This run uses the ASAP7 PDK with modified .lib files. The gates' delay, capacitance and power values were changed, so the results differ from those of the original ASAP7. The other PDK files (.lef, .gds, wire RC) are unchanged.

`src/rtl/ann_pkg.sv`:
```
// Shared definitions for the ann APB link: bus width defaults and the requester state encoding.
package ann_pkg;

  localparam int ANN_ADDR_WIDTH = 8;
  localparam int ANN_WORD_SIZE  = 16;

  typedef enum logic [1:0] {
    IDLE   = 2'd0,
    SETUP  = 2'd1,
    ACCESS = 2'd2,
    RESP   = 2'd3
  } apb_state_t;

endpackage

```
`src/rtl/apb_watchdog.sv`:
```
// ACCESS wait counter: clears on SETUP, counts pready-low cycles; expired pulses on the cycle the count
// would reach TIMEOUT_CYCLES. Used by apb_master only when APB_MASTER_TIMEOUT_EN is defined.
module apb_watchdog #(
  parameter int TIMEOUT_CYCLES = 16
)(
  input  logic clk,
  input  logic rst,
  input  logic clear,
  input  logic inc,
  output logic expired
);

  localparam int CW = $clog2(TIMEOUT_CYCLES + 1);
  localparam logic [CW-1:0] LAST = CW'(TIMEOUT_CYCLES - 1);

  logic [CW-1:0] count;

  always_ff @(posedge clk) begin
    if (rst || clear) begin
      count <= '0;
    end else if (inc) begin
      count <= count + 1'b1;
    end
  end

  // Only a pready-low cycle can expire, so a same-cycle pready always wins.
  assign expired = inc && (count == LAST);

endmodule

```
`src/rtl/apb_master.sv`:
```
// Single-outstanding APB requester: command -> SETUP -> ACCESS -> response, 4 cycles minimum per transfer.
// Stalls in ACCESS on pready and in RESP on rsp_ready; optional abort under APB_MASTER_TIMEOUT_EN.
module apb_master
  import ann_pkg::*;
#(
  parameter int ADDR_WIDTH     = ANN_ADDR_WIDTH,
  parameter int WORD_SIZE      = ANN_WORD_SIZE,
  parameter int TIMEOUT_CYCLES = 16
)(
  input  logic                  clk_i,
  input  logic                  rst_i,
  input  logic                  cmd_valid_i,
  output logic                  cmd_ready_o,
  input  logic                  cmd_write_i,
  input  logic [ADDR_WIDTH-1:0] cmd_addr_i,
  input  logic [WORD_SIZE-1:0]  cmd_wdata_i,
  output logic                  rsp_valid_o,
  input  logic                  rsp_ready_i,
  output logic [WORD_SIZE-1:0]  rsp_rdata_o,
  output logic                  rsp_err_o,
  output logic                  psel_o,
  output logic                  penable_o,
  output logic                  pwrite_o,
  output logic [ADDR_WIDTH-1:0] paddr_o,
  output logic [WORD_SIZE-1:0]  pwdata_o,
  output logic                  pwakeup_o,
  input  logic                  pready_i,
  input  logic                  pslverr_i,
  input  logic [WORD_SIZE-1:0]  prdata_i
);

  if (TIMEOUT_CYCLES < 1) begin : g_param_check
    $error("apb_master: TIMEOUT_CYCLES must be 1 or more");
  end

  apb_state_t state;
  apb_state_t state_nxt;
  logic       expire;

`ifdef APB_MASTER_TIMEOUT_EN
  apb_watchdog #(
    .TIMEOUT_CYCLES (TIMEOUT_CYCLES)
  ) u_watchdog (
    .clk     (clk_i),
    .rst     (rst_i),
    .clear   (state == SETUP),
    .inc     ((state == ACCESS) && !pready_i),
    .expired (expire)
  );
`else
  assign expire = 1'b0;
`endif

  assign cmd_ready_o = (state == IDLE);
  // Wakeup leads psel by a cycle because cmd_valid feeds it directly.
  assign pwakeup_o   = (state != IDLE) || cmd_valid_i;

  always_comb begin
    state_nxt = state;
    case (state)
      IDLE:    if (cmd_valid_i)          state_nxt = SETUP;
      SETUP:                             state_nxt = ACCESS;
      ACCESS:  if (pready_i || expire)   state_nxt = RESP;
      RESP:    if (rsp_ready_i)          state_nxt = IDLE;
      default:                           state_nxt = IDLE;
    endcase
  end

  always_ff @(posedge clk_i) begin
    if (rst_i) begin
      state       <= IDLE;
      psel_o      <= 1'b0;
      penable_o   <= 1'b0;
      pwrite_o    <= 1'b0;
      paddr_o     <= '0;
      pwdata_o    <= '0;
      rsp_valid_o <= 1'b0;
      rsp_rdata_o <= '0;
      rsp_err_o   <= 1'b0;
    end else begin
      state <= state_nxt;
      case (state)
        IDLE: begin
          // The APB address/data registers double as the latched command.
          if (cmd_valid_i) begin
            pwrite_o <= cmd_write_i;
            paddr_o  <= cmd_addr_i;
            pwdata_o <= cmd_wdata_i;
            psel_o   <= 1'b1;
          end
        end
        SETUP: begin
          penable_o <= 1'b1;
        end
        ACCESS: begin
          if (pready_i) begin
            psel_o      <= 1'b0;
            penable_o   <= 1'b0;
            rsp_valid_o <= 1'b1;
            rsp_err_o   <= pslverr_i;
            rsp_rdata_o <= pwrite_o ? '0 : prdata_i;
          end else if (expire) begin
            psel_o      <= 1'b0;
            penable_o   <= 1'b0;
            rsp_valid_o <= 1'b1;
            rsp_err_o   <= 1'b1;
            rsp_rdata_o <= '0;
          end
        end
        RESP: begin
          if (rsp_ready_i) begin
            rsp_valid_o <= 1'b0;
          end
        end
        default: begin
        end
      endcase
    end
  end

endmodule

```
`config.mk`:
```
export PLATFORM = asap7
export DESIGN_NAME = apb_master
export DESIGN_NICKNAME = d
export VERILOG_FILES = /design/src/rtl/ann_pkg.sv /design/src/rtl/apb_watchdog.sv /design/src/rtl/apb_master.sv
export SDC_FILE = /design/constraint.sdc
export NUM_CORES = 1
export LEC_CHECK = 0
export ABC_AREA = 0
export ABC_CLOCK_PERIOD_IN_PS = 190
export BC_NLDM_LIB_FILES = /design/modified/asap7sc7p5t_AO_RVT_FF_nldm_211120.lib /design/modified/asap7sc7p5t_INVBUF_RVT_FF_nldm_220122.lib /design/modified/asap7sc7p5t_OA_RVT_FF_nldm_211120.lib /design/modified/asap7sc7p5t_SIMPLE_RVT_FF_nldm_211120.lib /design/modified/asap7sc7p5t_SEQ_RVT_FF_nldm_220123.lib
export BUFFER_PORTS_ARGS = -buffer_cell BUFx2_ASAP7_75t_R
export CAP_MARGIN = 25
export CORE_ASPECT_RATIO = 2
export CORE_MARGIN = 2
export CORE_UTILIZATION = 45
export CORNER = BC
export CTS_CLUSTER_SIZE = 8
export DETAILED_ROUTE_END_ITERATION = 8
export PLACE_DENSITY = 0.86
export RECOVER_POWER = 100
export SETUP_SLACK_MARGIN = 40.0
export SYNTH_ARGS = -nofsm -noshare
export SYNTH_HDL_FRONTEND = slang
export SYNTH_HIERARCHICAL = 1
export SYNTH_MINIMUM_KEEP_SIZE = 0
export SYNTH_SLANG_ARGS = --single-unit
```
`constraint.sdc`:
```
# times in ps, capacitances in fF
create_clock -name clk_i -period 190 [get_ports clk_i]
set_input_delay 38 -clock clk_i [delete_from_list [all_inputs] [get_ports clk_i]]
set_output_delay 38 -clock clk_i [all_outputs]
set_load 5 [all_outputs]
```
`asap7_excerpts/config.mk`:
```
# From asap7/config.mk (excerpt)
# A value set with ?= is a default, which the design's own settings replace.
export DONT_USE_CELLS          = *x1p*_ASAP7* *xp*_ASAP7*
export DONT_USE_CELLS          += SDF* ICG*
export PLACE_DENSITY ?= 0.60
export MIN_ROUTING_LAYER       ?= M2
export MIN_CLK_ROUTING_LAYER   ?= M4
export MAX_ROUTING_LAYER       ?= M7
```
`asap7_excerpts/tech.lef`:
```
# From asap7/lef/asap7_tech_1x_201209.lef (excerpt)
LAYER M1
  TYPE ROUTING ;
  DIRECTION VERTICAL ;
  PITCH 0.036 ;
  WIDTH 0.018 ;
END M1
LAYER M2
  TYPE ROUTING ;
  DIRECTION HORIZONTAL ;
  WIDTH 0.018 ;
  PITCH 0.045 0.036 ;
END M2
LAYER M3
  TYPE ROUTING ;
  DIRECTION VERTICAL ;
  PITCH 0.036 ;
  WIDTH 0.018 ;
END M3
LAYER M4
  TYPE ROUTING ;
  DIRECTION HORIZONTAL ;
  PITCH 0.048 ;
  WIDTH 0.024 ;
END M4
LAYER M5
  TYPE ROUTING ;
  DIRECTION VERTICAL ;
  PITCH 0.048 ;
  WIDTH 0.024 ;
END M5
LAYER M6
  TYPE ROUTING ;
  DIRECTION HORIZONTAL ;
  PITCH 0.064 ;
  WIDTH 0.032 ;
END M6
LAYER M7
  TYPE ROUTING ;
  DIRECTION VERTICAL ;
  PITCH 0.064 ;
  WIDTH 0.032 ;
  TYPE ROUTING ;
  DIRECTION VERTICAL ;
END M7
# From asap7/lef/asap7sc7p5t_28_R_1x_220121a.lef (excerpt)
SITE asap7sc7p5t
  CLASS CORE ;
  SIZE 0.054 BY 0.270 ;
END asap7sc7p5t
```
`asap7_excerpts/setRC.tcl`:
```
# From asap7/setRC.tcl (excerpt)
# kohm/um and fF/um, for estimates until the routed wires are extracted.
set_layer_rc -layer M2 -resistance 4.62311E-02 -capacitance 1.84542E-01
set_layer_rc -layer M3 -resistance 3.63251E-02 -capacitance 1.53955E-01
set_layer_rc -layer M4 -resistance 2.03083E-02 -capacitance 1.89434E-01
set_layer_rc -layer M5 -resistance 1.93005E-02 -capacitance 1.71593E-01
set_layer_rc -layer M6 -resistance 1.18619E-02 -capacitance 1.76146E-01
set_layer_rc -layer M7 -resistance 1.25311E-02 -capacitance 1.47030E-01
set_wire_rc -signal -resistance 3.23151E-02 -capacitance 1.73323E-01
set_wire_rc -clock -resistance 5.13971E-02 -capacitance 1.44549E-01
```
`asap7_excerpts/modified/cells.lib`:
```
/* modified .lib (not the original values) */
/* An excerpt, not the whole library; the values are the modified ones that the flow read. It holds,
   for a selection of cell families, the type with the most total area after synthesis of the first
   run. It also covers part of the worst setup path after synthesis of the first run. Delay tables
   are given for some arcs of that path, cut to the rows and columns near its slews and loads. Of an
   arc's conditions, only those that set its delay on the path are kept. Further tables are
   examples, with their first few index points only. Units and nominal conditions, the same in each
   file, are given once. Everything else is left out. */
/* /design/modified/asap7sc7p5t_AO_RVT_FF_nldm_211120.lib (modified) */
library (asap7sc7p5t_AO_RVT_FF_nldm_211120) {
  delay_model : table_lookup;
  capacitive_load_unit (1,ff);
  leakage_power_unit : "1pW";
  time_unit : "1ps";
  voltage_unit : "1V";
  nom_voltage : 0.77;
  lu_table_template (delay_template_7x7_x1) {
    variable_1 : input_net_transition;
    variable_2 : total_output_net_capacitance;
  }
  cell (AO22x2_ASAP7_75t_R) {
    area : 0.1458;
    leakage_power () {
      value : 214.526;
    }
    pin (Y) {
      direction : output;
      function : "(A1 * A2) + (B1 * B2)";
      timing () {
        related_pin : "B1";
        timing_sense : positive_unate;
        timing_type : combinational;
        when : "(!A1 * A2 * B2)";
        cell_rise (delay_template_7x7_x1) {
          index_1 ("10, 20");
          index_2 ("1.44, 2.88");
          values ( \
            "24.7465, 28.6593", \
            "27.377, 31.3016" \
          );
        }
      }
    }
    pin (A1) {
      direction : input;
      capacitance : 0.532615;
      rise_capacitance : 0.532615;
      fall_capacitance : 0.532283;
    }
    pin (A2) {
      direction : input;
      capacitance : 0.578872;
      rise_capacitance : 0.571956;
      fall_capacitance : 0.578872;
    }
    pin (B1) {
      direction : input;
      capacitance : 0.566724;
      rise_capacitance : 0.566724;
      fall_capacitance : 0.559708;
    }
    pin (B2) {
      direction : input;
      capacitance : 0.603352;
      rise_capacitance : 0.603352;
      fall_capacitance : 0.603319;
    }
  }
}
/* /design/modified/asap7sc7p5t_INVBUF_RVT_FF_nldm_220122.lib (modified) */
library (asap7sc7p5t_INVBUF_RVT_FF_nldm_211120) {
  lu_table_template (delay_template_7x7_x1) {
    variable_1 : input_net_transition;
    variable_2 : total_output_net_capacitance;
  }
  cell (BUFx6f_ASAP7_75t_R) {
    area : 0.1458;
    leakage_power () {
      value : 594.92;
    }
    pin (Y) {
      direction : output;
      function : "A";
      timing () {
        related_pin : "A";
        timing_sense : positive_unate;
        timing_type : combinational;
        cell_fall (delay_template_7x7_x1) {
          index_1 ("10, 20, 40");
          index_2 ("5.76, 11.52");
          values ( \
            "19.4793, 23.0685", \
            "23.5101, 27.0335", \
            "29.367, 33.0538" \
          );
        }
      }
    }
    pin (A) {
      direction : input;
      capacitance : 0.933212;
      rise_capacitance : 0.933212;
      fall_capacitance : 0.930734;
    }
  }
  cell (INVx1_ASAP7_75t_R) {
    area : 0.04374;
    leakage_power () {
      value : 44.6842;
    }
    pin (Y) {
      direction : output;
      function : "!A";
      timing () {
        related_pin : "A";
        timing_sense : negative_unate;
        timing_type : combinational;
        cell_rise (delay_template_7x7_x1) {
          index_1 ("5, 10");
          index_2 ("0.72, 1.44");
          values ( \
            "4.73622, 6.5371", \
            "6.08402, 8.07062" \
          );
        }
      }
    }
    pin (A) {
      direction : input;
      capacitance : 0.519624;
      rise_capacitance : 0.519595;
      fall_capacitance : 0.519624;
    }
  }
}
/* /design/modified/asap7sc7p5t_OA_RVT_FF_nldm_211120.lib (modified) */
library (asap7sc7p5t_OA_RVT_FF_nldm_211120) {
  lu_table_template (delay_template_7x7_x1) {
    variable_1 : input_net_transition;
    variable_2 : total_output_net_capacitance;
  }
  power_lut_template (power_template_7x7_x1) {
    variable_1 : input_transition_time;
    variable_2 : total_output_net_capacitance;
  }
  cell (OA211x2_ASAP7_75t_R) {
    area : 0.11664;
    leakage_power () {
      value : 239.517;
    }
    pin (Y) {
      direction : output;
      function : "(A1 * B * C) + (A2 * B * C)";
      internal_power () {
        related_pin : "C";
        when : "(!A1 * A2 * B)";
        rise_power (power_template_7x7_x1) {
          index_1 ("5, 10, 20");
          index_2 ("1.44, 2.88");
          values ( \
            "0.16931, 0.173736", \
            "0.16774, 0.172016", \
            "0.165791, 0.169403" \
          );
        }
      }
    }
    pin (A1) {
      direction : input;
      capacitance : 0.492461;
      rise_capacitance : 0.488341;
      fall_capacitance : 0.492461;
    }
    pin (A2) {
      direction : input;
      capacitance : 0.519081;
      rise_capacitance : 0.518761;
      fall_capacitance : 0.519081;
    }
    pin (B) {
      direction : input;
      capacitance : 0.397685;
      rise_capacitance : 0.397685;
      fall_capacitance : 0.391565;
    }
    pin (C) {
      direction : input;
      capacitance : 0.407008;
      rise_capacitance : 0.407008;
      fall_capacitance : 0.399619;
    }
  }
  cell (OA21x2_ASAP7_75t_R) {
    area : 0.10206;
    pin (Y) {
      direction : output;
      function : "(A1 * B) + (A2 * B)";
      timing () {
        related_pin : "A2";
        timing_sense : positive_unate;
        timing_type : combinational;
        cell_rise (delay_template_7x7_x1) {
          index_1 ("20, 40");
          index_2 ("1.44, 2.88, 5.76");
          values ( \
            "27.6259, 31.2472, 37.4936", \
            "32.9595, 36.6754, 43.0195" \
          );
        }
      }
    }
    pin (A1) {
      direction : input;
      capacitance : 0.562705;
      rise_capacitance : 0.555209;
      fall_capacitance : 0.562705;
    }
    pin (A2) {
      direction : input;
      capacitance : 0.590126;
      rise_capacitance : 0.590126;
      fall_capacitance : 0.590063;
    }
    pin (B) {
      direction : input;
      capacitance : 0.579052;
      rise_capacitance : 0.579052;
      fall_capacitance : 0.572619;
    }
  }
}
/* /design/modified/asap7sc7p5t_SIMPLE_RVT_FF_nldm_211120.lib (modified) */
library (asap7sc7p5t_SIMPLE_RVT_FF_nldm_250407) {
  lu_table_template (delay_template_7x7) {
    variable_1 : input_net_transition;
    variable_2 : total_output_net_capacitance;
  }
  power_lut_template (power_template_7x7) {
    variable_1 : input_transition_time;
    variable_2 : total_output_net_capacitance;
  }
  cell (AND5x2_ASAP7_75t_R) {
    area : 0.2916;
    cell_leakage_power : 251.029;
    leakage_power () {
      value : 251.029;
    }
    pin (Y) {
      direction : output;
      function : "(A * B * C * D * E)";
      timing () {
        related_pin : "A";
        timing_sense : positive_unate;
        timing_type : combinational;
        cell_rise (delay_template_7x7) {
          index_1 ("5, 10, 20");
          index_2 ("5.76, 11.52, 23.04");
          values ( \
            "37.1786, 48.7901, 69.4838", \
            "38.6894, 50.3228, 71.0016", \
            "41.8815, 53.4825, 74.207" \
          );
        }
      }
    }
    pin (A) {
      direction : input;
      capacitance : 0.782374;
      rise_capacitance : 0.779962;
      fall_capacitance : 0.782374;
    }
    pin (B) {
      direction : input;
      capacitance : 0.747792;
      rise_capacitance : 0.747792;
      fall_capacitance : 0.725465;
    }
    pin (C) {
      direction : input;
      capacitance : 0.770681;
      rise_capacitance : 0.770681;
      fall_capacitance : 0.748159;
    }
    pin (D) {
      direction : input;
      capacitance : 0.746705;
      rise_capacitance : 0.746705;
      fall_capacitance : 0.72162;
    }
    pin (E) {
      direction : input;
      capacitance : 0.738266;
      rise_capacitance : 0.738266;
      fall_capacitance : 0.713154;
    }
  }
  cell (NAND2x1_ASAP7_75t_R) {
    area : 0.08748;
    cell_leakage_power : 97.8506;
    leakage_power () {
      value : 97.8506;
    }
    pin (Y) {
      direction : output;
      function : "(!A) + (!B)";
      internal_power () {
        related_pin : "B";
        rise_power (power_template_7x7) {
          index_1 ("5, 10");
          index_2 ("0.72, 1.44, 2.88");
          values ( \
            "0.31856, 0.348289, 0.375491", \
            "0.290546, 0.316339, 0.34634" \
          );
        }
      }
    }
    pin (A) {
      direction : input;
      capacitance : 0.895553;
      rise_capacitance : 0.895553;
      fall_capacitance : 0.867607;
    }
    pin (B) {
      direction : input;
      capacitance : 0.896856;
      rise_capacitance : 0.89552;
      fall_capacitance : 0.896856;
    }
  }
  cell (NAND2x2_ASAP7_75t_R) {
    area : 0.1458;
    pin (Y) {
      direction : output;
      function : "(!A) + (!B)";
      timing () {
        related_pin : "A";
        timing_sense : negative_unate;
        timing_type : combinational;
        cell_rise (delay_template_7x7) {
          index_1 ("10, 20");
          index_2 ("2.88, 5.76");
          values ( \
            "18.0918, 24.3586", \
            "23.3013, 29.8394" \
          );
        }
      }
    }
    pin (A) {
      direction : input;
      capacitance : 1.74224;
      rise_capacitance : 1.74224;
      fall_capacitance : 1.69004;
    }
    pin (B) {
      direction : input;
      capacitance : 1.84406;
      rise_capacitance : 1.8409;
      fall_capacitance : 1.84406;
    }
  }
  cell (OR2x2_ASAP7_75t_R) {
    area : 0.08748;
    cell_leakage_power : 130.295;
    leakage_power () {
      value : 130.295;
    }
    pin (Y) {
      direction : output;
      function : "(A) + (B)";
      timing () {
        related_pin : "A";
        timing_sense : positive_unate;
        timing_type : combinational;
        cell_rise (delay_template_7x7) {
          index_1 ("5, 10");
          index_2 ("1.44, 2.88");
          values ( \
            "15.9977, 18.6357", \
            "17.7457, 20.3768" \
          );
        }
      }
    }
    pin (A) {
      direction : input;
      capacitance : 0.413366;
      rise_capacitance : 0.404288;
      fall_capacitance : 0.413366;
    }
    pin (B) {
      direction : input;
      capacitance : 0.41187;
      rise_capacitance : 0.41187;
      fall_capacitance : 0.411459;
    }
  }
}
/* /design/modified/asap7sc7p5t_SEQ_RVT_FF_nldm_220123.lib (modified) */
library (asap7sc7p5t_SEQ_RVT_FF_nldm_220123) {
  lu_table_template (delay_template_7x7) {
    variable_1 : input_net_transition;
    variable_2 : total_output_net_capacitance;
  }
  power_lut_template (passive_power_template_7x1) {
    variable_1 : input_transition_time;
  }
  cell (DFFHQNx1_ASAP7_75t_R) {
    area : 0.2916;
    leakage_power () {
      value : 226.047;
    }
    pin (QN) {
      direction : output;
      function : "IQN";
      timing () {
        related_pin : "CLK";
        timing_sense : non_unate;
        timing_type : rising_edge;
        cell_fall (delay_template_7x7) {
          index_1 ("5, 10, 20");
          index_2 ("0.72, 1.44");
          values ( \
            "33.832, 37.5785", \
            "35.4333, 39.183", \
            "38.2841, 42.0348" \
          );
        }
      }
    }
    pin (CLK) {
      direction : input;
      capacitance : 0.396728;
      rise_capacitance : 0.393261;
      fall_capacitance : 0.396728;
      internal_power () {
        when : "(!D * !QN)";
        fall_power (passive_power_template_7x1) {
          index_1 ("5, 10");
          values ( \
            "0.671543, 0.666122" \
          );
        }
      }
    }
    pin (D) {
      direction : input;
      capacitance : 0.472226;
      rise_capacitance : 0.472226;
      fall_capacitance : 0.470635;
    }
    ff (IQN,IQNN) {
      clocked_on : "CLK";
      next_state : "!D";
    }
  }
}
```
Results with the modified .lib:
# ---- Word-level counts from Yosys, hierarchy flattened
# Index checks and enable logic that the tools add are counted.
dict set report word_totals {
  romBits 0
  output_inout_bits 47
  mem_count 0
  inputBits 47
  ram_bits 0
  latchBits 0
  register_bits 47
}
dict set report op_classes {
  mux 14
  n_reduce_logical 12
  shift 0
  n_div 0
  n_mul 0
  order_cmp 0
  n_addsub 0
  n_bitwise 0
  n_eq_ne 6
}
# op count
set op_table {}
lappend op_table {{$mux W16} 2}
lappend op_table {{$reduce_and A3 Y1} 3}
lappend op_table {{$pmux W2 S4} 1}
lappend op_table {{$reduce_bool A2 Y1} 4}
lappend op_table {{$mux W2} 3}
lappend op_table {{$ne A2 B2 Y1 const B} 3}
lappend op_table {{$pmux W1 S2} 3}
lappend op_table {{$reduce_and A2 Y1} 3}
lappend op_table {{$mux W1} 5}
lappend op_table {{$eq A2 B2 Y1 const B} 2}
lappend op_table {{$eq A2 B1 Y1 const B} 1}
lappend op_table {{$logic_not A2 Y1} 1}
lappend op_table {{$logic_or A1 B1 Y1} 1}

# ---- Depth between registers and ports, before layout
# Gate-level depths: netlist of the first run.
dict set report logic_depth {
  word_depth 3
  ltp_mapped 5
  ltp_nobuf 3
}

# ---- Least setup slack after synthesis of the first run
# OpenSTA, ideal clock, no wires.
dict set report synth_timing {
  path_kind {register to register}
  start {register state[0]}
  end {register rsp_rdata_o[1]}
  required_time_ps 173.8
  arrival_ps 156.8
  slack_ps 17.0
  stages_incl_launch_ff 6
  period_less_slack_ps 173.0
  path_cell_list {DFFHQNx1 BUFx6f NAND2x2 OA21x2 BUFx6f AO22x2}
}
dict set report synth_via {
  elab_chain_cells 2
}
# item line
set synth_rtl {}
lappend synth_rtl {{start: declaration} apb_master.sv:36} ;# apb_state_t state;
lappend synth_rtl {{start signal: assignment} apb_master.sv:81} ;# state <= state_nxt;
lappend synth_rtl {{$eq A2 B2 Y1} apb_master.sv:82} ;# case (state)
lappend synth_rtl {{$reduce_and A2 Y1 (no line)} n/a}
lappend synth_rtl {{end signal: assignment} apb_master.sv:101} ;# rsp_rdata_o <= pwrite_o ? '0 : prdata_i;
lappend synth_rtl {{end: declaration} apb_master.sv:19} ;# output logic [WORD_SIZE-1:0] rsp_rdata_o,
# No other way between the ends.
# A chain may end at the register's enable or synchronous reset.

# ---- Worst setup path after layout of the first run
dict set report layout_timing {
  start {register state[0]}
  end {output port pwakeup_o}
}
dict set report layout_via {
  elab_chain_cells 2
}
# item line
set layout_rtl {}
lappend layout_rtl {{$reduce_bool A2 Y1} apb_master.sv:56} ;# assign pwakeup_o = (state != IDLE) || cmd_valid_i;
lappend layout_rtl {{$logic_or A1 B1 Y1} apb_master.sv:56}
lappend layout_rtl {{end: declaration} apb_master.sv:26} ;# output logic pwakeup_o,
# No other way between the ends.

# ---- Use of the excerpt's cells after synthesis of the first run
# cell count area_um2
set synth_cell_usage {}
lappend synth_cell_usage {DFFHQNx1 47 13.705}
lappend synth_cell_usage {OA211x2 26 3.033}
lappend synth_cell_usage {NAND2x1 27 2.362}
lappend synth_cell_usage {INVx1 47 2.056}
lappend synth_cell_usage {AO22x2 9 1.312}
lappend synth_cell_usage {BUFx6f 5 0.729}
lappend synth_cell_usage {AND5x2 1 0.292}
lappend synth_cell_usage {OR2x2 2 0.175}
lappend synth_cell_usage {NAND2x2 1 0.146}
lappend synth_cell_usage {OA21x2 1 0.102}
lappend synth_cell_usage {{types not in the excerpt (12)} 30 3.222}
lappend synth_cell_usage {{all cells} 196 27.133}

# ---- Cell delays on the worst setup path before layout of the first run
# OpenSTA, ideal clock, no wires.
dict set report synth_launch {
  path_kind {register to register}
  launch_clk_at_ps 0.0
}
# cell pins edges in_slew_ps fanout load_cap_fF arc_delay_ps
set synth_path_arcs {}
lappend synth_path_arcs {DFFHQNx1 {CLK to QN} {rise to fall} 0.0 1 0.93 33.3}
lappend synth_path_arcs {BUFx6f {A to Y} {fall to fall} 14.9 9 8.46 23.1}
lappend synth_path_arcs {NAND2x2 {A to Y} {fall to rise} 14.0 5 3.08 20.6}
lappend synth_path_arcs {OA21x2 {A2 to Y} {rise to rise} 24.9 8 3.79 34.6}
lappend synth_path_arcs {BUFx6f {A to Y} {rise to rise} 22.5 10 5.51 22.5}
lappend synth_path_arcs {AO22x2 {B1 to Y} {rise to rise} 12.1 1 0.47 22.7}
dict set report synth_capture {
  arrival_ps 156.8
  required_time_ps 173.8
  slack_ps 17.0
}

Results with the modified .lib:
==> out/results.txt, run 1 <==
Slowest-stage cell, CP = DFFHQNx1
Final Max Tran Viols = 0
clk_skew = 2.29 ps
chip height = 15.0 um
critical path type = reg -> out
RSZ-0062 raised after global routing = true
clock-pin slew on the worst setup and hold paths = 22 ps
TritonCTS buffer count = 5
Synth Instances = 196
Final Hold Vio Count = 0
Final GP Congestion = 0.530
CP Capture Type = primary output
synthesized area = 27.1 um2
drt first pass iters = 4
clk root buf = BUFx4
Max-Cap Viols = 0
power per cell area = 18000 nW/um2
largest net degree at the start of global routing = 32
failing checks = setup timing
Finished Core Util = 79.3%
TritonCTS clock tree = built
Setup crit start kind = flip-flop
GRT overflow = 0
fmax = 4890 MHz
post-DP HPWL = 514 um
WHS Path Cells = 2
Worst-Margin Slew = 56.2 ps
DRC errors left = 0
Top FF cell, synth = DFFHQNx1
Starting Density = 46.5%
Synth Area per Inst = 0.138 um2
routed vias/inst = 5.50
most frequent CP cell = BUFx6f
fraction of layout cells with a size suffix above 1 = 66.6%
syn nets = 243
setup ws final = -14.6 ps
Yosys warning count = 32
Cell variety after synth = 22
top post-synthesis cells by area = DFFHQNx1 51%, OA211x2 11%, NAND2x1 8.7%, INVx1 7.6%, AO22x2 4.8%
first-pass GRT wire length = 1250 um
area of the multi-input gates = 10.5 um2
clock latency on the worst-skew pair = 53 ps
Worst Reg-to-Reg Cells = 6
# diodes = 0
crit-path cells = BUFx6f, NAND2x2, OR2x2, BUFx6f
Period Utilization, post-route = 108%
critical path arrival = 167 ps
core region area = 58.3 um2
Power, Total = 0.831 mW
Fin Setup TNS = -50.9 ps
total global routing track utilization = 6.92%
Async S/R FF share, synth = 0%
final wirelength = 864 um
reg2reg setup slack = -4 ps
Synth area leader = DFFHQNx1
Worst slew margin = 82.4%
CTS Buffer Depth = 2
Layout area overhead = 70.3%
vias in the first global route = 2371
Hold Crit Class = in -> reg
FF/Latch Area = 13.7 um2
WL/cell = 1.92 um
Worst Path Max Fanout = 3
register area share after synthesis = 50.5%
VDD IR-drop max = 9.28 mV
WHS = 4.77 ps
Antenna Nets Post-Route = 0
fill count = 273
Synth top area share = 50.5%
status = complete, but fails checks
Die X = 9.49 um
final setup fails = 20
Total Nets Final = 417
Cells after DPL = 363
htree depth = 2
Initial DRC Count = 32
port bufs = 93
IO Count = 94
CTS Sinks = 47
post-route insts no fill = 451
Die Footprint = 142 um2
CP required = 152 ps
via count = 2479
synthesis-stage register bit count = 47
# rows = 40
CP peak stage delay = 43 ps
Pleak = 64.5 nW
post-layout min period = 205 ps
## routing by layer
| metal | wire, um | vias up | global-route usage [%] |
|---|---|---|---|
| M3 | 413 | 170 | 13.2 |
| M4 | 125 | 37 | 4.90 |
| M5 | 36 | 0 | 2.49 |
| M1 | - | 984 | - |
| M2 | 289 | 1288 | 13.5 |
| M7 | 0 | - | 0 |
| M6 | 0 | 0 | 0 |
## flip-flops by register name (all words and copies together), names as in the netlist
| register | flops |
|---|---|
| rsp_valid_o | 1 |
| rsp_rdata_o | 16 |
| rsp_err_o | 1 |
| pwdata_o | 16 |
| psel_o | 1 |
| pwrite_o | 1 |
| paddr_o | 8 |
| penable_o | 1 |
| state | 2 |
## final cells by class
| class | instances | area share, % |
|---|---|---|
| clock buffer | 7 | 1.61 |
| clock inverter | 1 | 0.189 |
| inverter | 48 | 4.92 |
| multi-input combinational | 91 | 22.7 |
| sequential | 47 | 29.7 |
| tap | 80 | 5.05 |
| timing repair buffer | 177 | 35.8 |
## cells in the final DEF, fill, tap and decap left out, drive strengths merged
master	Yosys	layout
AND2	3	3
AND3	1	1
AND5	1	2
AO21	3	3
AO22	16	16
AO32	2	2
AOI21	1	1
BUF	13	184
DFFHQN	47	47
INV	48	49
NAND2	28	28
NAND3	1	1
OA21	1	3
OA211	26	26
OAI21	2	2
OR2	2	2
OR3	1	1
## timing repair
| action | 4_1_cts | 5_1_grt |
|---|---|---|
| resized for setup | 162 | 9 |
| hold buffers | 1 | 0 |
| pin swaps | 8 | 12 |
| setup buffers | 43 | 28 |
| endpoints found under the setup margin | 91 | 94 |
| hold endpoints to repair | 1 | 0 |
| gates cloned | 8 | 0 |
## logic make-up (layout without fill, tap and decap cells)
group           after synthesis  in the layout  synth area share, %
simple gates                 37             38                 13.6
flops                        47             47                 50.5
buf+inv                      61            233                 13.0
compound gates               51             53                 22.9
## stage by stage
stage / instance area [um2] / setup slack [ps]
2_1_floorplan: 27.2 / 19.0
3_3_place_gp: 35.6 / 9.90
3_5_place_dp: 35.6 / 6.00
4_1_cts: 45.1 / -15.4
5_1_grt: 46.2 / -21.2
6_report: 46.2 / -14.6
## final timing paths
| check | endpoint | startpoint |
|---|---|---|
| worst min register to register | rsp_rdata_o[7]$_SDFFE_PP0P_ | rsp_rdata_o[7]$_SDFFE_PP0P_ |
| worst max-delay path | pwakeup_o | state[0]$_SDFFE_PP0P_ |
| worst max register to register | rsp_rdata_o[14]$_SDFFE_PP0P_ | state[0]$_SDFFE_PP0P_ |
| worst min-delay path | rsp_rdata_o[13]$_SDFFE_PP0P_ | prdata_i[13] |
## synth_stat cells (all sizes together) (2+ instances only)
master,number
INV,48
AND2,3
OR2,2
AO32,2
DFFHQN,47
OAI21,2
OA211,26
AO22,16
NAND2,28
BUF,13
AO21,3
## power breakdown
| group | internal, mW | switching [mW] |
|---|---|---|
| Clock | 0.0576 | 0.0976 |
| Combinational | 0.133 | 0.146 |
| Sequential | 0.382 | 0.0142 |
| Total | 0.573 | 0.258 |
## worst max-delay path, delay by kind of cell (launching register included)
| family | cells | cell delay (ps) |
|---|---|---|
| flops | 1 | 43 |
| buf+inv | 2 | 38 |
| simple gates | 2 | 31 |
Note: power is estimated with default switching activity, not from simulation.
==> run 2, diff against run 1 <==
--- a/config.mk
+++ b/config.mk
@@ -14,9 +14,10 @@
 export CORE_MARGIN = 2
 export CORE_UTILIZATION = 45
 export CORNER = BC
+export CTS_CLUSTER_DIAMETER = 40
 export CTS_CLUSTER_SIZE = 8
 export DETAILED_ROUTE_END_ITERATION = 8
-export PLACE_DENSITY = 0.86
+export PLACE_DENSITY = 0.87
 export RECOVER_POWER = 100
 export SETUP_SLACK_MARGIN = 40.0
 export SYNTH_ARGS = -nofsm -noshare
Results with the modified .lib:
==> run 2 against run 1 <==
  * The flow still finishes with violations (setup timing)
  * Via count increased by 0.52%
  * Combinational power is 7.1% lower
  * Maximum frequency shrank 0.47%
  * Critical path type unchanged
  * Largest power group unchanged
==> out/results.txt, run 2 (synthesis gave the netlist of run 1 again) <==
status = complete, but fails checks
failing checks = setup timing
reg2reg setup slack = -13 ps (-9 ps)
TritonCTS buffer count = 5 (unchanged)
Hold Crit Class = in -> reg
CTS Buffer Depth = 2 (unchanged)
Period Utilization, post-route = 108% (+0.50 points)
CP required = 152 ps (about the same)
clock latency on the worst-skew pair = 53 ps (about the same)
Antenna Nets Post-Route = 0 (unchanged)
WHS Path Cells = 2 (unchanged)
drt first pass iters = 4 (unchanged)
clock-pin slew on the worst setup and hold paths = 21 ps (about the same)
routed vias/inst = 5.60 (+1.9%)
power per cell area = 17900 nW/um2 (-0.24%)
HP Start = prdata_i[11]
clk_skew = 2.68 ps (+0.388 ps)
Worst Path Max Fanout = 3 (unchanged)
vias in the first global route = 2342 (-1.2%)
IO Count = 94 (unchanged)
Fin Setup TNS = -331 ps (-280 ps)
WHS = 5.47 ps (+0.705 ps)
WL/cell = 1.95 um (+1.6%)
# rows = 40 (unchanged)
final setup fails = 45 (+130%)
first-pass GRT wire length = 1270 um (+1.4%)
setup ws final = -15.6 ps (-0.958 ps)
Final Hold Vio Count = 0 (unchanged)
Regs by FF count = pwdata_o: 16 flops, rsp_rdata_o: 16 flops, paddr_o: 8 flops
Final GP Congestion = 0.530 (about the same)
CP Capture Type = primary output
Power, Total = 0.788 mW (-5.1%)
core region area = 58.3 um2 (unchanged)
RSZ-0062 raised after global routing = true
Final Max Tran Viols = 0 (unchanged)
most common cell after layout, fill and taps aside = BUFx2
VDD IR-drop max = 10.8 mV (+17%)
post-DP HPWL = 509 um (-0.88%)
reg-to-reg endpoint = rsp_rdata_o[15]$_SDFFE_PP0P_
final wirelength = 866 um (+0.23%)
largest net degree at the start of global routing = 32 (unchanged)
most frequent cells in the layout = 93 x BUFx2, 69 x BUFx3, 46 x DFFHQNx1
clk root buf = BUFx4
post-route insts no fill = 445 (-1.3%)
Die Footprint = 142 um2 (unchanged)
chip height = 15.0 um (unchanged)
Worst-Margin Slew = 57.4 ps (+1.15 ps)
# diodes = 0 (unchanged)
via count = 2492 (+0.52%)
critical path type = reg -> out
total global routing track utilization = 6.92% (about the same)
Total Nets Final = 413 (-0.96%)
Max-Cap Viols = 0 (unchanged)
Layout area overhead = 62.0%
Setup crit start kind = flip-flop
Pleak = 57.7 nW (-11%)
fmax = 4860 MHz (-0.47%)
port bufs = 93 (unchanged)
Worst slew margin = 82.1% (-0.36 points)
Worst Reg-to-Reg Cells = 6 (unchanged)
pre-CTS setup slack = 6.72 ps (+0.725 ps)
GRT overflow = 0 (unchanged)
Cells after DPL = 362 (-0.28%)
fraction of layout cells with a size suffix above 1 = 65.2% (-1.4 points)
TritonCTS clock tree = built
CTS Sinks = 47 (unchanged)
Worst Hold End = rsp_rdata_o[11]$_SDFFE_PP0P_
Die X = 9.49 um (unchanged)
DRC errors left = 0 (unchanged)
critical path arrival = 168 ps (about the same)
htree depth = 2 (unchanged)
post-layout min period = 206 ps (+0.958 ps)
start of the worst register-to-register path = state[0]$_SDFFE_PP0P_
Starting Density = 46.5% (unchanged)
Initial DRC Count = 32 (unchanged)
[run 2: cell types whose count changed in the layout (fill, tap and decap cells not counted), sizes merged]
cell	previous run	this run
BUF	184	179
INV	49	48
[run 2: per-layer routing]
layer	track usage, %	routed length [um]	vias up
M7	0	0	-
M1	-	-	974
M5	2.43	36	0
M3	12.3	383	183
M6	0	0	0
M2	14.9	322	1305
M4	4.72	125	30
[run 2: worst max-delay path by stage]
stage                               start                          end  slack (ps)  cells after the start
finish              state[0]$_SDFFE_PP0P_                    pwakeup_o         -16                      4
global route        state[0]$_SDFFE_PP0P_                    pwakeup_o         -21                      4
CTS                 state[0]$_SDFFE_PP0P_                    pwakeup_o         -14                      4
detailed placement            cmd_valid_i     pwdata_o[4]$_SDFFE_PP0P_           7                      5
global placement    state[0]$_SDFFE_PP0P_  rsp_rdata_o[1]$_SDFFE_PP0P_           9                      3
floorplan           state[0]$_SDFFE_PP0P_  rsp_rdata_o[1]$_SDFFE_PP0P_          19                      5
[run 2: timing repair]
item | in CTS | in global routing
gates resized for setup | 156 | 8
hold buffers | 1 | 0
endpoints found under the hold margin | 1 | 0
setup buffers | 47 | 23
gates cloned | 6 | 0
pin swaps | 6 | 2
setup endpoints to repair | 91 | 94
[run 2: final cells by class]
class | instances | area [um2]
Fill cell | 286 | 14.4
Timing Repair Buffer | 173 | 14.6
Tap cell | 80 | 2.33
Inverter | 48 | 2.26
Multi-Input combinational cell | 91 | 10.4
Clock buffer | 6 | 0.583
Sequential cell | 47 | 13.7
[run 2: worst max-delay path, cell delays in order, from the launching register on]
cell and delay [ps]:
DFFHQNx1 43, BUFx6f 21, NAND2x2 12, OR2x2 19, BUFx6f 17
[run 2: where the power goes]
| group | internal [mW] | switching [mW] |
|---|---|---|
| clock network | 0.0440 | 0.0888 |
| registers | 0.382 | 0.0137 |
| logic | 0.118 | 0.142 |
[run 2: stage by stage]
stage / utilization, % / cell area, um2
6_report: 75.4 / 44.0
5_1_grt: 75.4 / 44.0
4_1_cts: 77.5 / 45.2
3_5_place_dp: 61.0 / 35.6
3_3_place_gp: 61.0 / 35.6
2_1_floorplan: - / 27.2
==> run 3, diff against run 2 <==
--- a/config.mk
+++ b/config.mk
@@ -11,10 +11,10 @@
 export BUFFER_PORTS_ARGS = -buffer_cell BUFx2_ASAP7_75t_R
 export CAP_MARGIN = 25
 export CORE_ASPECT_RATIO = 2
-export CORE_MARGIN = 2
+export CORE_MARGIN = 2.5
 export CORE_UTILIZATION = 45
 export CORNER = BC
-export CTS_CLUSTER_DIAMETER = 40
+export CTS_CLUSTER_DIAMETER = 30
 export CTS_CLUSTER_SIZE = 8
 export DETAILED_ROUTE_END_ITERATION = 8
 export PLACE_DENSITY = 0.87
Results with the modified .lib:
==> run 3 against run 2 <==
  * The flow still finishes with violations (setup timing)
  * Flip-flop and latch count unchanged
  * Combinational power increased by 10%
  * Clock-buffer cell count unchanged
  * Sequential power about the same
  * Clock power about the same
  * First-iteration DRC count increased by 22%
==> out/results.txt, run 3 (synthesis gave the netlist of run 1 again) <==
status = complete, but fails checks
failing checks = setup timing
CTS Buffer Depth = 2 (unchanged)
CP required = 231 ps (+79 ps)
critical path type = reg -> reg
critical path arrival = 248 ps (+80 ps)
Final Max Tran Viols = 0 (unchanged)
fmax = 4840 MHz (-0.48%)
Pleak = 67.1 nW (+16%)
Hold Crit Class = in -> reg
Final GP Congestion = 0.487 (-8.1%)
Die X = 10.5 um (+11%)
CP Capture Type = flip-flop
vias in the first global route = 2442 (+4.3%)
Max-Cap Viols = 0 (unchanged)
total global routing track utilization = 6.25% (-0.67 points)
clk root buf = BUFx2
reg-to-reg endpoint = rsp_rdata_o[1]$_SDFFE_PP0P_
Period Utilization, post-route = 109% (+0.53 points)
Total Nets Final = 406 (-1.7%)
Worst-Margin Slew = 49.1 ps (-8.27 ps)
htree depth = 2 (unchanged)
Antenna Nets Post-Route = 0 (unchanged)
post-layout min period = 207 ps (+1.00 ps)
Starting Density = 47.7% (+1.2 points)
reg2reg setup slack = -17 ps (-4 ps)
TritonCTS clock tree = built
Layout area overhead = 71.7%
fill count = 242 (-15%)
Worst Path Max Fanout = 8 (+5)
TritonCTS buffer count = 5 (unchanged)
chip height = 16.0 um (+6.7%)
# rows = 39 (-2.5%)
fraction of layout cells with a size suffix above 1 = 65.6% (+0.35 points)
most common cell after layout, fill and taps aside = BUFx3
clock latency on the worst-skew pair = 50 ps (-3 ps)
pre-CTS setup slack = 7.73 ps (+1.01 ps)
GRT overflow = 0 (unchanged)
Worst Reg-to-Reg Cells = 6 (unchanged)
IO Count = 94 (unchanged)
clk_skew = 3.42 ps (+0.738 ps)
WHS Path Cells = 2 (unchanged)
Power, Total = 0.817 mW (+3.6%)
final wirelength = 930 um (+7.4%)
# diodes = 0 (unchanged)
largest net degree at the start of global routing = 22 (-31%)
VDD IR-drop max = 8.92 mV (-18%)
drt first pass iters = 4 (unchanged)
final setup fails = 30 (-33%)
post-DP HPWL = 593 um (+16%)
RSZ-0062 raised after global routing = true
Die Footprint = 168 um2 (+18%)
core region area = 56.9 um2 (-2.5%)
DRC errors left = 0 (unchanged)
Finished Core Util = 81.9% (+6.5 points)
HP Start = prdata_i[5]
most frequent cells in the layout = 60 x BUFx3, 56 x BUFx6f, 53 x BUFx2
WL/cell = 2.12 um (+9.1%)
Regs by FF count = pwdata_o: 16 flops, rsp_rdata_o: 16 flops, paddr_o: 8 flops
Setup crit start kind = flip-flop
start of the worst register-to-register path = state[0]$_SDFFE_PP0P_
first-pass GRT wire length = 1290 um (+1.5%)
Initial DRC Count = 39 (+22%)
CTS Sinks = 47 (unchanged)
Worst slew margin = 84.7% (+2.6 points)
routed vias/inst = 5.60 (about the same)
clock-pin slew on the worst setup and hold paths = 35 ps (+15 ps)
via count = 2451 (-1.6%)
port bufs = 93 (unchanged)
power per cell area = 17500 nW/um2 (-2.2%)
Worst Hold End = rsp_rdata_o[5]$_SDFFE_PP0P_
Final Hold Vio Count = 0 (unchanged)
setup ws final = -16.6 ps (-1.00 ps)
run 3: through the flow:
step | setup TNS (ps) | hold slack [ps] | cells | area (um2)
6_report | -206 | 7.20 | 438 | 46.6
5_1_grt | -418 | 3.17 | 438 | 46.6
4_1_cts | -86.2 | 7.16 | 418 | 44.4
3_5_place_dp | 0 | 48.5 | 362 | 35.7
3_3_place_gp | 0 | 48.3 | 362 | 35.7
2_1_floorplan | 0 | 33.9 | 196 | 27.2
run 3: worst max-delay path, cell delays in order (launching register included):
cell	delay, ps
DFFHQNx1	45
BUFx6f	21
BUFx3	17
BUFx6f	19
NAND2x2	21
OA21x2	42
AO22x2	31
run 3: how the worst max path moves through the flow:
stage,endpoint,cells after the start,slack (ps),start
global route,pwakeup_o,4,-24,state[0]$_SDFFE_PP0P_
CTS,pwakeup_o,4,-13,state[0]$_SDFFE_PP0P_
finish,rsp_rdata_o[1]$_SDFFE_PP0P_,6,-17,state[0]$_SDFFE_PP0P_
floorplan,rsp_rdata_o[1]$_SDFFE_PP0P_,5,19,state[0]$_SDFFE_PP0P_
detailed placement,paddr_o[4]$_SDFFE_PP0P_,4,8,state[1]$_SDFFE_PP0P_
global placement,rsp_rdata_o[5]$_SDFFE_PP0P_,4,9,state[0]$_SDFFE_PP0P_
run 3: power breakdown:
group / switching (mW) / internal, mW / leakage (nW)
registers: 0.0139 / 0.382 / 11.5
logic: 0.148 / 0.137 / 54.8
clock network: 0.101 / 0.0336 / 0.806
total: 0.263 / 0.553 / 67.1
run 3: what timing repair did:
item / CTS / global route
pin swaps: 3 / 18
hold buffers: 1 / 0
gates cloned: 7 / 0
hold endpoints to repair: 1 / 0
setup endpoints to repair: 91 / 94
setup buffers: 40 / 20
resized for setup: 153 / 18
run 3: final cells by class:
type	instances	area [um2]	area share, %
multi-input combinational	91	10.6	22.7
inverter	48	2.27	4.88
timing repair buffer	166	17.1	36.8
clock inverter	2	0.131	0.282
tap	78	2.27	4.88
clock buffer	6	0.481	1.03
sequential	47	13.7	29.5
run 3: metal layers:
metal  wire length (um)  share of wire [%]  GRT usage, %  up-vias
M3                  457                 49          12.5      159
M4                   93                 10          3.36       70
M6                    0                  0             0        2
M2                  239                 26          8.44     1256
M5                  140                 15          6.62        2
M7                    0                  0             0        -
M1                    -                  -             -      962
